$ cat config.mk
export PLATFORM = asap7
export DESIGN_NAME = kmc_npr
export DESIGN_NICKNAME = d
export VERILOG_FILES = /design/src/rtl/kmc_npr_pkg.sv /design/src/rtl/kmc_npr.sv
export SDC_FILE = /design/constraint.sdc
export NUM_CORES = 1
export LEC_CHECK = 0
export BUFFER_PORTS_ARGS = -buffer_cell BUFx2_ASAP7_75t_R
export CAP_MARGIN = 20
export CORE_MARGIN = 3
export CORE_UTILIZATION = 52
export CORNER = WC
export CTS_CLUSTER_SIZE = 8
export DETAILED_ROUTE_END_ITERATION = 8
export HOLD_SLACK_MARGIN = 5.0
export PLACE_DENSITY = 0.77
export SYNTH_ARGS = -nofsm -noshare
export SYNTH_HDL_FRONTEND = slang
export SYNTH_SLANG_ARGS = --single-unit
$ cat constraint.sdc
# times in ps, capacitances in fF
create_clock -name clk -period 444 [get_ports clk]
set_input_delay 22.2 -clock clk [delete_from_list [all_inputs] [get_ports clk]]
set_output_delay 22.2 -clock clk [all_outputs]
set_load 3 [all_outputs]
$ cat src/rtl/kmc_npr_pkg.sv
// kmc_npr_pkg: shared types and constants for the KMC11 NPR (DMA) engine.
//   npr_state_e      - transfer sequencer states
//   NPR_TIMEOUT_DEF  - default clocks allowed without bus acknowledge
//   NPR_ADDR_W       - Unibus address width
//   NPR_DATA_W       - Unibus data width
package kmc_npr_pkg;

    localparam int unsigned NPR_TIMEOUT_DEF = 64;
    localparam int unsigned NPR_ADDR_W      = 18;
    localparam int unsigned NPR_DATA_W      = 16;

    typedef enum logic [1:0] {
        ST_IDLE    = 2'd0,
        ST_REQ     = 2'd1,
        ST_RELEASE = 2'd2
    } npr_state_e;

endpackage : kmc_npr_pkg

$ cat src/rtl/kmc_npr.sv
// kmc_npr: KMC11 non-processor-request engine. Runs one Unibus DATI/DATO
// cycle per microcode GO strobe and reports a missing acknowledge as NXM.
//   clk, rst          - clock and asynchronous active-low reset
//   kmcINIT           - synchronous initialize (same effect as reset)
//   kmcNPRGO          - start strobe, honoured only while idle
//   kmcNPROUT/BYTE    - direction (1 = DATO) and byte flag at GO
//   kmcNPRBA/kmcBAEO  - bus address bits 15:0 / 17:16 at GO
//   kmcNPRDATO        - write data at GO
//   kmcNPRDATI        - read data from the last successful DATI
//   kmcNPRBUSY        - transfer in progress
//   kmcSETNXM         - one-cycle pulse when the request times out
//   devREQO/devACKI   - bus request / acknowledge handshake
//   devADDRO/WRO/BYTEO/DATAO - latched transfer fields
//   devDATAI          - bus read data, valid while devACKI is high
module kmc_npr
    import kmc_npr_pkg::*;
#(
    parameter int unsigned TIMEOUT = NPR_TIMEOUT_DEF
) (
    input  logic                  clk,
    input  logic                  rst,
    input  logic                  kmcINIT,
    input  logic                  kmcNPRGO,
    input  logic                  kmcNPROUT,
    input  logic                  kmcNPRBYTE,
    input  logic [15:0]           kmcNPRBA,
    input  logic [1:0]            kmcBAEO,
    input  logic [NPR_DATA_W-1:0] kmcNPRDATO,
    output logic [NPR_DATA_W-1:0] kmcNPRDATI,
    output logic                  kmcNPRBUSY,
    output logic                  kmcSETNXM,
    output logic                  devREQO,
    input  logic                  devACKI,
    output logic [NPR_ADDR_W-1:0] devADDRO,
    output logic                  devWRO,
    output logic                  devBYTEO,
    output logic [NPR_DATA_W-1:0] devDATAO,
    input  logic [NPR_DATA_W-1:0] devDATAI
);

    localparam int unsigned       CNT_W    = $clog2(TIMEOUT);
    localparam logic [CNT_W-1:0]  CNT_LAST = CNT_W'(TIMEOUT - 1);

    npr_state_e            state_q, state_d;
    logic [CNT_W-1:0]      cnt_q,   cnt_d;
    logic                  req_q,   req_d;
    logic                  busy_q,  busy_d;
    logic                  nxm_q,   nxm_d;
    logic [NPR_ADDR_W-1:0] addr_q,  addr_d;
    logic                  wr_q,    wr_d;
    logic                  byte_q,  byte_d;
    logic [NPR_DATA_W-1:0] dato_q,  dato_d;
    logic [NPR_DATA_W-1:0] dati_q,  dati_d;

    // Next-state and next-output logic
    always_comb begin
        state_d = state_q;
        cnt_d   = cnt_q;
        req_d   = req_q;
        busy_d  = busy_q;
        nxm_d   = 1'b0;
        addr_d  = addr_q;
        wr_d    = wr_q;
        byte_d  = byte_q;
        dato_d  = dato_q;
        dati_d  = dati_q;

        if (kmcINIT) begin
            state_d = ST_IDLE;
            cnt_d   = '0;
            req_d   = 1'b0;
            busy_d  = 1'b0;
            addr_d  = '0;
            wr_d    = 1'b0;
            byte_d  = 1'b0;
            dato_d  = '0;
            dati_d  = '0;
        end else begin
            unique case (state_q)
                ST_IDLE: begin
                    if (kmcNPRGO) begin
                        addr_d  = {kmcBAEO, kmcNPRBA};
                        wr_d    = kmcNPROUT;
                        byte_d  = kmcNPRBYTE;
                        dato_d  = kmcNPRDATO;
                        cnt_d   = '0;
                        req_d   = 1'b1;
                        busy_d  = 1'b1;
                        state_d = ST_REQ;
                    end
                end
                ST_REQ: begin
                    // Acknowledge takes priority over an expiring timeout
                    if (devACKI) begin
                        req_d   = 1'b0;
                        state_d = ST_RELEASE;
                        if (!wr_q) begin
                            if (!byte_q) begin
                                dati_d = devDATAI;
                            end else if (addr_q[0]) begin
                                dati_d = {8'h00, devDATAI[15:8]};
                            end else begin
                                dati_d = {8'h00, devDATAI[7:0]};
                            end
                        end
                    end else if (cnt_q == CNT_LAST) begin
                        req_d   = 1'b0;
                        busy_d  = 1'b0;
                        nxm_d   = 1'b1;
                        state_d = ST_IDLE;
                    end else begin
                        cnt_d = cnt_q + CNT_W'(1);
                    end
                end
                ST_RELEASE: begin
                    // Slave must drop its acknowledge; no timeout here
                    if (!devACKI) begin
                        busy_d  = 1'b0;
                        state_d = ST_IDLE;
                    end
                end
                default: begin
                    req_d   = 1'b0;
                    busy_d  = 1'b0;
                    state_d = ST_IDLE;
                end
            endcase
        end
    end

    // State and output registers
    always_ff @(posedge clk or negedge rst) begin
        if (!rst) begin
            state_q <= ST_IDLE;
            cnt_q   <= '0;
            req_q   <= 1'b0;
            busy_q  <= 1'b0;
            nxm_q   <= 1'b0;
            addr_q  <= '0;
            wr_q    <= 1'b0;
            byte_q  <= 1'b0;
            dato_q  <= '0;
            dati_q  <= '0;
        end else begin
            state_q <= state_d;
            cnt_q   <= cnt_d;
            req_q   <= req_d;
            busy_q  <= busy_d;
            nxm_q   <= nxm_d;
            addr_q  <= addr_d;
            wr_q    <= wr_d;
            byte_q  <= byte_d;
            dato_q  <= dato_d;
            dati_q  <= dati_d;
        end
    end

    assign kmcNPRDATI = dati_q;
    assign kmcNPRBUSY = busy_q;
    assign kmcSETNXM  = nxm_q;
    assign devREQO    = req_q;
    assign devADDRO   = addr_q;
    assign devWRO     = wr_q;
    assign devBYTEO   = byte_q;
    assign devDATAO   = dato_q;

endmodule : kmc_npr

## After elaboration in Yosys (flattened, before gate mapping)

Cells that the tools add are included.

| word-level totals | value |
|---|---|
| bits in registers | 63 |
| latch bits | 0 |
| bits in writable memories | 0 |
| ROM bits | 0 |
| input bits | 57 |
| output and inout port bits | 55 |
| word-level logic and storage cells | 76 |
| memories kept | 0 |

| cells by class | value |
|---|---|
| add/sub/neg operators | 1 |
| multipliers | 0 |
| divide/modulo/power cells | 0 |
| magnitude comparators | 0 |
| eq/ne operators | 11 |
| shift-type cells | 0 |
| mux-type cells | 42 |
| bitwise gates (word level) | 0 |
| reduce and logical (&&, ||, !) cells | 12 |

Operators with widths:

| cell | count |
|---|---|
| $mux W16 | 8 |
| $mux W18 | 3 |
| $mux W6 | 4 |
| $mux W1 | 17 |
| $ne A3 B3 Y1 const B | 5 |
| $pmux W6 S2 | 1 |
| $mux W2 | 5 |
| $reduce_and A3 Y1 | 3 |
| $mux W8 | 1 |
| $reduce_and A4 Y1 | 2 |
| $reduce_bool A2 Y1 | 4 |
| $add A6 B1 Y6 const B | 1 |
| $eq A6 B6 Y1 const B | 1 |
| $pmux W1 S3 | 2 |
| $pmux W2 S3 | 1 |
| $ne A2 B2 Y1 const B | 2 |
| $ne A4 B4 Y1 const B | 1 |
| $reduce_bool A3 Y1 | 1 |
| $eq A2 B1 Y1 const B | 1 |
| $eq A2 B2 Y1 const B | 1 |
| $logic_not A2 Y1 | 1 |
| $reduce_and A2 Y1 | 1 |

## Depth between registers and ports, before layout

Gate-level depths: netlist (run 1).

| depth | value |
|---|---|
| depth after elaboration | 6 |
| gate-level depth with buffers | 6 |
| depth with buffers taken out | 4 |

## Worst setup path before layout (run 1)

Ideal clock, no wire load.

| path | value |
|---|---|
| path type | register to register |
| from | register cnt_q[0] |
| to | register cnt_q[2] |
| setup time | 39.2 ps |
| arrival time | 325.6 ps |
| data required time | 404.8 ps |
| setup slack | 79.2 ps |
| cell stages (with the launch flop) | 5 |
| buffers on the path | 0 |
| period minus slack after synthesis | 364.8 ps |
| cell sequence | DFFASRHQNx1 -> OR4x2 -> OA211x2 -> OA22x2 -> OAI21x1 |

| between the ends | value |
|---|---|
| cells in the longest elaborated chain, start to end | 5 |
| elaborated cells on any way between the ends | 8 |
| those cells by class | add/sub (1); eq/ne (2); mux (4); reduce/logical (1) |

Ends and longest elaborated chain:

| what | RTL line | source |
|---|---|---|
| from (decl) | kmc_npr.sv:45 | `logic [CNT_W-1:0] cnt_q, cnt_d;` |
| from (signal assigned) | kmc_npr.sv:146 | `cnt_q <= cnt_d;` |
| $add A6 B1 Y6 | kmc_npr.sv:112 | `cnt_d = cnt_q + CNT_W'(1);` |
| $mux W6 | kmc_npr.sv:106 | `end else if (cnt_q == CNT_LAST) begin` |
| $mux W6 | kmc_npr.sv:94 | `if (devACKI) begin` |
| $pmux W6 S2 | kmc_npr.sv:79 | `unique case (state_q)` |
| $mux W6 | kmc_npr.sv:68 | `if (kmcINIT) begin` |

Several ways; a longest one is shown, not always the timed one. The select of a mux whose other input is x is not followed.
A chain may end at the register's enable or synchronous reset.

## Final worst setup path (run 1)

| path | value |
|---|---|
| from | register state_q[1] |
| to | register addr_q[0] (netlist: devADDRO[0]) |

| between the ends | value |
|---|---|
| cells in the longest elaborated chain, start to end | 3 |

Ends and longest elaborated chain:

| what | RTL line | source |
|---|---|---|
| from (decl) | kmc_npr.sv:44 | `npr_state_e state_q, state_d;` |
| from (signal assigned) | kmc_npr.sv:145 | `state_q <= state_d;` |
| $logic_not A2 Y1 | kmc_npr.sv:79 |  |
| $reduce_bool A2 Y1 (no line) | -- |  |
| $reduce_and A2 Y1 (no line) | -- |  |
| to (signal assigned) | kmc_npr.sv:150 | `addr_q <= addr_d;` |
| to (decl) | kmc_npr.sv:49 | `logic [NPR_ADDR_W-1:0] addr_q, addr_d;` |

Every way passes these cells.

==> impl_metrics.tcl, run 1 <==
set metrics [dict create \
    worst_pin_slew_ps 149 \
    drcViolationCount 0 \
    slowest_stage "DFFASRHQNx1" \
    p_per_area_nw_per_um2 4230 \
    dieArea_sq_um 237 \
    final_layout_size_suffix_gt1_share_pct 53.2 \
    grt_pass1_vias 3797 \
    layout_commonest_cell "BUFx2" \
    cts_tree "done" \
    ys_seq_area_share_pct 51.9 \
    status "complete, no violations" \
    fin_cells 660 \
    die_w_microns 15.4 \
    cp-start-kind "register" \
    yosysUniqueCellTypes 32 \
    ioPinCount 112 \
    diodes 0 \
    crit_family "buffers and inverters" \
    wl_per_cell_microns 2.19 \
    drt_wl_total_mm 1.44 \
    io_buffer_count 111 \
    core_sq_um 83.2 \
    fin_tns_setup_ps 0 \
    hold_viol_final 0 \
    ys.flop_type "DFFASRHQNx1" \
    synthCells 323 \
    drtAntennaViolNets 0 \
    cts_buffer_depth 2 \
    grt_pass1_wl_mm 2.06 \
    die_y_microns 15.4 \
    drv_cap 0 \
    routed_via_density 6.43 \
    place_hpwl_microns 936 \
    grt_max_degree 47 \
    grt.overflow.total 0 \
    finalCritPeriodShare_pct 91.0 \
    cts.sinks 63 \
    cp_max_fo 31 \
    dr.pass1.iters 4 \
    cp_cell_sequence "BUFx2 > AOI21x1 > BUFx5 > AO32x1 > BUFx2" \
    insertion_delay_ps 94 \
    clk_pin_slew_ps 51 \
    finClkSkew_ps 9.21 \
    fmax_mhz 2470 \
    end_kind "register" \
    cpMostUsedCell "BUFx2" \
    cp_data_required_time_ps 511 \
    p_comb_share_pct 30.8 \
    ctsHtreeMaxLevel 3 \
    p_sw_w 0.0000971 \
    syn_avg_cell_area_sq_um 0.142 \
    pwr-share-seq_pct 34.9 \
    cts-root-buf "BUFx2" \
    ys_async_sr_fraction_pct 100 \
    irDropWorstVdd_mv 1.79 \
    synth_area_sq_um 46.0 \
    layout_common_cells "BUFx2, INVx1, DFFASRHQNx1, TIEHIx1, AO32x1" \
    rsz0062_at_grt "false" \
    ys_warn_count 1 \
    slew_viol_final 0 \
    row_count 33 \
    gp_congestion 0.549 \
    swShare_pct 34.9 \
    setup_viol 0 \
    vias 4241 \
    hold_class "in2reg" \
    initial_core_util_pct 55.3 \
    p_int_w 0.000181 \
    p_clk_share_pct 34.3 \
    arrival_ps 471 \
    synth.ff_latch_count 63 \
    dpl.cell_count 497 \
    first_iter_violations 157 \
    crit_buf_inv 3 \
    slew-limit-headroom_pct 53.5 \
    grt_usage_pct 6.78 \
    area_delta_synth_final_pct 43.3 \
    cts_buffers 9 \
    final.min_clock_period_ps 404 \
    path_class "reg2reg" \
    max_stage_delay_ps 113 \
    p_leak_nw 691 \
    nNetsFinal 646 \
]
worst reg2reg max path, stage by stage, from the launching register on:
cell and delay (ps):
DFFASRHQNx1 113, BUFx2 59, AOI21x1 48, BUFx5 73, AO32x1 56, BUFx2 30
cells in the mapped netlist, types with 2 or more instances:
| master | number | share of area (%) |
|---|---|---|
| AND2x2 | 2 | 0.38 |
| AND2x4 | 2 | 0.63 |
| AND3x1 | 2 | 0.38 |
| AO21x1 | 11 | 2.1 |
| AO21x2 | 2 | 0.44 |
| AO32x1 | 53 | 13 |
| BUFx2 | 52 | 8.2 |
| BUFx3 | 16 | 3.0 |
| BUFx6f | 4 | 1.3 |
| DFFASRHQNx1 | 63 | 52 |
| INVx1 | 67 | 6.4 |
| NOR2x1 | 4 | 0.76 |
| OA211x2 | 4 | 1.0 |
| OA21x2 | 10 | 2.2 |
| OA22x2 | 3 | 0.95 |
| OAI21x1 | 5 | 1.3 |
| OR2x2 | 2 | 0.38 |
| OR2x4 | 2 | 0.51 |
| OR3x1 | 3 | 0.57 |
| OR4x1 | 2 | 0.44 |
| OR4x2 | 2 | 0.51 |
| OR5x1 | 2 | 0.51 |
routing by layer:
| metal | track usage (%) | routed length [microns] | vias to the layer above |
|---|---|---|---|
| M4 | 5.74 | 261 | 71 |
| M2 | 12.1 | 417 | 2222 |
| M7 | 0 | 0 | - |
| M5 | 3.12 | 85 | 4 |
| M1 | - | - | 1529 |
| M3 | 12.6 | 680 | 413 |
| M6 | 0 | 0 | 2 |
per-stage QoR:
| step | utilization (%) | cell area (sq um) | setup slack (ps) | power [W] | hold slack [ps] |
|---|---|---|---|---|---|
| detailed placement | 64.1 | 53.4 | 68.0 | 0.000165 | 62.1 |
| finish | 79.2 | 65.9 | 39.8 | 0.000279 | 10.7 |
| global placement | 64.1 | 53.4 | 74.5 | 0.000165 | 61.7 |
| CTS | 75.3 | 62.7 | 48.6 | 0.000271 | -44.5 |
| global route | 79.2 | 65.9 | 19.8 | 0.000288 | 6.16 |
| floorplan | - | 48.7 | 79.2 | 0.000152 | -6.05 |
repair_timing:
| item | 4_1_cts | 5_1_grt |
|---|---|---|
| hold buffers | 104 | 43 |
| endpoints found under the hold margin | 104 | 76 |
| setup buffers | 0 | 0 |
| gates resized for setup | 0 | 0 |
power by group through the flow:
| stage | Sequential [W] | Clock [W] | Combinational, W |
|---|---|---|---|
| after global routing | 0.0000975 | 0.000100 | 0.0000901 |
| after detailed placement | 0.0000998 | 0 | 0.0000657 |
| after floorplan | 0.0000989 | 0 | 0.0000532 |
| final | 0.0000971 | 0.0000957 | 0.0000858 |
| after CTS | 0.0000970 | 0.0000953 | 0.0000791 |
| after global placement | 0.0000996 | 0 | 0.0000650 |
path summary, 6_finish.rpt:
check                         startpoint          end  slack [ps]  cells after the start
hold reg to reg                 cnt_q[4]     cnt_q[4]          86                      1
setup / recovery              state_q[1]  devADDRO[0]          40                      5
min in group asynchronous            rst  devADDRO[2]          17                      5
hold / removal             kmcNPRDATO[6]  devDATAO[6]          11                      4
setup reg to reg              state_q[1]  devADDRO[0]          40                      5
max in group asynchronous            rst  devADDRO[9]         370                      5
cell type report:
class | count | area [sq um]
clock buffers | 13 | 1.44
clock inverters | 3 | 0.248
fillers | 360 | 17.3
inverters | 69 | 3.06
multi-input cells | 117 | 13.0
flip-flops and latches | 63 | 23.9
well taps | 66 | 1.92
tie cells | 63 | 2.76
repair buffers | 266 | 19.6
flip-flops by register name, indices dropped and copies added, names as in the netlist:
register,count
cnt_q,6
devADDRO,18
devBYTEO,1
devDATAO,16
devREQO,1
devWRO,1
kmcNPRBUSY,1
kmcNPRDATI,16
kmcSETNXM,1
state_q,2
cell families after synthesis:
logic type	count (synthesis)	synth area share [%]
other cells	1	0.0951
simple gates	26	5.86
xor+xnor	1	0.349
buf+inv	142	19.8
flops	63	51.9
compound gates	90	22.0
(Power assumes the default switching activity.)
==> inputs of run 2 (changes only) <==
ABC_AREA = 1   (was default)
CORE_MARGIN = default   (was 3)
CORE_UTILIZATION = 53   (was 52)
PLACE_DENSITY = 0.78   (was 0.77)
==> run 2 against run 1 <==
Synthesized area rose by 1.5%; critical path type unchanged; largest power group unchanged; design area is 4.6% higher; final cell count is 4.7% higher; clock skew up 2.0 ps; core utilization is 1.2 points higher; non-clock buffer count rose by 5; setup slack got worse by 14 ps; sequential power is 1% lower.
==> impl_metrics.tcl, run 2 <==
set metrics [dict create \
    p_per_area_nw_per_um2 3950 \
    first_iter_violations 151 \
    final_cell_area_sq_um 68.9 \
    ys_seq_area_share_pct 51.2 \
    ys_async_sr_fraction_pct 100 \
    clk_pin_slew_ps 56 \
    gp_congestion 0.575 \
    irDropWorstVdd_mv 1.79 \
    synth_common_cells "INVx1, DFFASRHQNx1, BUFx2, AO32x1, OAI21x1" \
    place_hpwl_microns 718 \
    grt_pass1_vias 3876 \
    end_kind "register" \
    drcViolationCount 0 \
    final_layout_size_suffix_gt1_share_pct 49.8 \
    ys.flop_type "DFFASRHQNx1" \
    reg2reg_depth 5 \
    drt_wl_total_mm 1.28 \
    final.min_clock_period_ps 418 \
    yosysTopAreaCellShare_pct 51.2 \
    cts_tree "done" \
    cp-start-kind "register" \
    grt_max_degree 46 \
    yosysUniqueCellTypes 30 \
    ioPinCount 112 \
    post_dp_cell_area_sq_um 56.0 \
    initial_core_util_pct 54.4 \
    slew_viol_final 0 \
    diodes 0 \
    dr.pass1.iters 4 \
    routed_via_density 6.14 \
    dr_wl_m3_microns 663 \
    netlist_top_cells_area "DFFASRHQNx1, AO32x1, BUFx2" \
    worst_pin_slew_ps 221 \
    synthCells 324 \
    finalCritPeriodShare_pct 94.2 \
    area_delta_synth_final_pct 47.6 \
    cts-root-buf "BUFx2" \
    grt_pass1_wl_mm 1.80 \
    die_w_microns 11.4 \
    synth.ff_latch_count 63 \
    grt_usage_pct 11.3 \
    slew-limit-headroom_pct 30.9 \
    path_class "reg2reg" \
    drtAntennaViolNets 0 \
    rrSetupSlack_ps 26 \
    ctsHtreeMaxLevel 3 \
    min_from "kmcINIT" \
    cp_max_fo 36 \
    drv_cap 0 \
    finClkSkew_ps 11.2 \
    row_count 34 \
    status "complete, no violations" \
    dieArea_sq_um 130 \
    cts_buffer_depth 2 \
    cp_data_required_time_ps 514 \
    ys_warn_count 1 \
    yosys.area.top_type "DFFASRHQNx1" \
    rsz0062_at_grt "false" \
    largest_reg_flops 18 \
    layout_commonest_cell "BUFx2" \
    synth_area_sq_um 46.7 \
    p_leak_nw 727 \
    fmax_mhz 2390 \
    vias 4246 \
    hold_class "in2reg" \
    layout_common_cells "BUFx2, INVx1, DFFASRHQNx1, TIEHIx1, AO32x1" \
    setup_viol 0 \
    cts_buffers 9 \
    arrival_ps 488 \
    core_sq_um 85.8 \
    post-route-util_pct 80.3 \
    hold_viol_final 0 \
    die_y_microns 11.4 \
    timing.rr.start "state_q[1]" \
    syn_avg_cell_area_sq_um 0.144 \
    io_buffer_count 111 \
    yosysMostFrequentCell "INVx1" \
    drt-m2-wl_microns 350 \
    fin_tns_setup_ps 0 \
    wl_m4_microns 188 \
    hold_depth 3 \
    wl_per_cell_microns 1.86 \
    insertion_delay_ps 98 \
    r2r-end "devDATAO[3]" \
    nNetsFinal 675 \
    cts.sinks 63 \
    grt.overflow.total 0 \
    min_to "state_q[1]" \
]
## run 2: changes by cell type after synthesis, sizes merged, moves of 4 or more
cell	before	now
NAND2	0	17
BUF	73	50
NAND3	0	4
INV	69	78
OR4	4	0
OAI21	5	20
OA211	4	0
AO21	13	2
NOR2	4	10
OAI22	1	16
AOI21	1	6
AO32	53	36
## run 2: cells by family after synthesis
group                  synth area share [%]
other                                0.0937
AND/OR/NAND/NOR                        9.96
flip-flops                             51.2
buffers and inverters                  16.2
AO/OA/AOI/OAI                          22.6
## run 2: per-layer routing
| metal | up-vias | share of wire [%] | track usage (%) |
|---|---|---|---|
| M7 | - | 0 | 0 |
| M6 | 0 | 0 | 0 |
| M5 | 0 | 6.4 | 5.13 |
| M4 | 88 | 15 | 4.95 |
| M3 | 418 | 52 | 23.8 |
| M2 | 2182 | 27 | 21.8 |
| M1 | 1558 | - | - |
## run 2: critical path, stage by stage (launching register included)
cell,delay (ps)
DFFASRHQNx1,150
AND2x4,59
AOI21x1,19
BUFx3,71
AO32x1,55
BUFx2,30
## run 2: what timing repair did
item / 4_1_cts / 5_1_grt
setup buffers: 0 / 0
endpoints found under the hold margin: 99 / 82
hold buffers: 110 / 44
## run 2: area by class of cell
class | count | area (sq um)
clock buffers | 13 | 1.34
clock inverters | 3 | 0.262
fillers | 324 | 16.9
inverters | 78 | 3.59
multi-input cells | 132 | 15.2
flip-flops and latches | 63 | 23.9
well taps | 68 | 1.98
tie cells | 63 | 2.76
repair buffers | 271 | 19.9
## run 2: worst max-delay path by stage
stage,from,end,slack (ps),cells past startpoint
floorplan,state_q[1],cnt_q[0],50,6
global placement,state_q[1],kmcNPRDATI[4],52,5
detailed placement,state_q[1],kmcNPRDATI[13],42,5
CTS,state_q[1],kmcNPRDATI[10],34,5
global route,state_q[1],devDATAO[0],16,5
finish,state_q[1],devDATAO[3],26,5
## run 2: power breakdown
| group | switching [W] | total, W | leakage, nW | internal, W |
|---|---|---|---|---|
| clock network | 0.0000510 | 0.0000935 | 26.4 | 0.0000425 |
| logic | 0.0000447 | 0.0000825 | 579 | 0.0000372 |
| registers | 0.00000428 | 0.0000960 | 122 | 0.0000916 |
## run 2: metrics by stage
| step | setup WS (ps) | total power [W] | std cells | hold WS (ps) |
|---|---|---|---|---|
| after floorplan | 50.3 | 0.000144 | 386 | -6.05 |
| after global placement | 52.0 | 0.000158 | 521 | 59.9 |
| after detailed placement | 42.3 | 0.000159 | 521 | 59.7 |
| after CTS | 33.6 | 0.000261 | 647 | -47.6 |
| after global routing | 16.4 | 0.000279 | 691 | 5.04 |
| final | 26.0 | 0.000272 | 691 | 7.98 |
==> inputs of run 3 (changes only) <==
--- a/config.mk
+++ b/config.mk
@@ -8,5 +8,4 @@
 export ABC_AREA = 1
-export BUFFER_PORTS_ARGS = -buffer_cell BUFx2_ASAP7_75t_R
 export CAP_MARGIN = 20
-export CORE_UTILIZATION = 53
+export CORE_UTILIZATION = 63
 export CORNER = WC
@@ -14,4 +13,6 @@
 export DETAILED_ROUTE_END_ITERATION = 8
+export DONT_BUFFER_PORTS = 1
 export HOLD_SLACK_MARGIN = 5.0
-export PLACE_DENSITY = 0.78
+export PLACE_DENSITY = 0.77
+export REMOVE_ABC_BUFFERS = 1
 export SYNTH_ARGS = -nofsm -noshare
--- a/constraint.sdc
+++ b/constraint.sdc
@@ -4,2 +4,2 @@
 set_output_delay 22.2 -clock clk [all_outputs]
-set_load 3 [all_outputs]
+set_load 0.5 [all_outputs]
==> run 3 against run 2 <==
Die area is 13% lower; sequential power is 0.6% higher; sequential cell count unchanged; clock power fell by 7.8%; setup slack lost 19 ps; sequential share of layout area rose by 2.4 points; highest routed layer unchanged.
==> impl_metrics.tcl, run 3 (same netlist as run 2, synthesis figures left out) <==
set metrics [dict create \
    regArea_sq_um 23.9 \
    ioPinCount 112 \
    hold_viol_final 0 \
    clk_pin_slew_ps 54 \
    finalCritPeriodShare_pct 98.5 \
    status "complete, no violations" \
    layout_common_cells "BUFx2, INVx1, DFFASRHQNx1, TIEHIx1, AO32x1" \
    area_delta_synth_final_pct 37.9 \
    reg2reg_depth 5 \
    drt_wl_total_mm 1.46 \
    cp_data_required_time_ps 514 \
    insertion_delay_ps 96 \
    cts_setup_buffers 0 \
    setup_viol 0 \
    dpl.cell_count 403 \
    wl_per_cell_microns 2.34 \
    row_count 31 \
    fillCellCount 191 \
    io_buffer_count 0 \
    vias 4438 \
    finClkSkew_ps 11.5 \
    grtUsagem3_pct 23.2 \
    nNetsFinal 617 \
    dieArea_sq_um 113 \
    final.min_clock_period_ps 437 \
    core_sq_um 71.4 \
    cts_hold_buffers 102 \
    grt_pass1_vias 3416 \
    grt_usage_pct 11.6 \
    min_from "kmcNPRDATO[0]" \
    path_class "reg2reg" \
    r2r-end "devADDRO[0]" \
    arrival_ps 507 \
    totalPowerFinal_w 0.000252 \
    routed_via_density 7.10 \
    multi_input_area_sq_um 15.2 \
    timing.rr.start "state_q[0]" \
    crit_start "state_q[0]" \
    grt_max_degree 64 \
    largest_reg_flops 18 \
    die_y_microns 10.6 \
    cts-root-buf "BUFx2" \
    cp_max_fo 31 \
    end_kind "register" \
    slew-limit-headroom_pct 30.5 \
    worst_slack_ps 6.79 \
    cp-start-kind "register" \
    die_w_microns 10.6 \
    slew_viol_final 0 \
    place_hpwl_microns 616 \
    cts_buffers 9 \
    layout_commonest_cell "BUFx2" \
    cts_tree "done" \
    grt_util_m2_pct 22.1 \
    p_per_area_nw_per_um2 3910 \
    drv_cap 0 \
    rsz0062_at_grt "false" \
    worst_pin_slew_ps 222 \
    cts.sinks 63 \
    busiest_layer "M3" \
    min_to "devDATAO[0]" \
    cts_buffer_depth 2 \
    drcViolationCount 0 \
    pre_cts_ws_ps 61.5 \
    grt_pass1_wl_mm 1.64 \
    drtAntennaViolNets 0 \
    grt.m4_usage_pct 6.31 \
    fmax_mhz 2290 \
    post-route-util_pct 90.2 \
    first_iter_violations 125 \
    hold_class "in2reg" \
    fin_cells 625 \
    diodes 0 \
    irDropWorstVdd_mv 1.67 \
    dr.pass1.iters 4 \
    final_layout_size_suffix_gt1_share_pct 44.4 \
    hold_depth 4 \
    rrSetupSlack_ps 7 \
    gp_congestion 0.580 \
    fin_tns_setup_ps 0 \
    initial_core_util_pct 65.4 \
    ctsHtreeMaxLevel 3 \
    grt.overflow.total 0 \
    p_leak_nw 634 \
]
## run 3: worst max-delay path by stage
stage | slack (ps) | depth (start not counted) | endpoint
floorplan | 50 | 6 | cnt_q[0]
global placement | 65 | 6 | kmcNPRBUSY
detailed placement | 62 | 6 | kmcNPRBUSY
CTS | 31 | 7 | kmcNPRDATI[15]
global route | 2 | 5 | devADDRO[0]
finish | 7 | 5 | devADDRO[0]
## run 3: critical path, cell delays in order (launching register included)
cell and delay, ps:
DFFASRHQNx1 146, AND2x4 55, AOI21x1 37, BUFx3 77, AO32x1 56, BUFx2 33
## run 3: where the power goes
group | internal (W) | switching [W]
logic | 0.0000314 | 0.0000373
registers | 0.0000916 | 0.00000487
clock network | 0.0000382 | 0.0000480
## run 3: stage by stage
stage | hold WS [ps] | area [sq um]
final | 9.42 | 64.4
after CTS | -50.9 | 56.7
after detailed placement | -4.86 | 47.6
after global routing | 6.56 | 64.4
after floorplan | -6.05 | 45.4
after global placement | -4.72 | 47.6
## run 3: cell type report
cell class                      instances  area share (%)
Timing Repair Buffer                  213            24.5
Multi-Input combinational cell        132            23.6
Tap cell                               62            2.81
Tie cell                               63            4.28
Sequential cell                        63            37.1
Inverter                               78            5.57
Clock buffer                           12            1.92
Clock inverter                          2           0.249
## run 3: metal layers
layer / vias to the layer above / routed length (microns)
M1: 1440 / -
M2: 2222 / 355
M3: 667 / 720
M4: 109 / 295
M5: 0 / 90
M6: 0 / 0
M7: - / 0
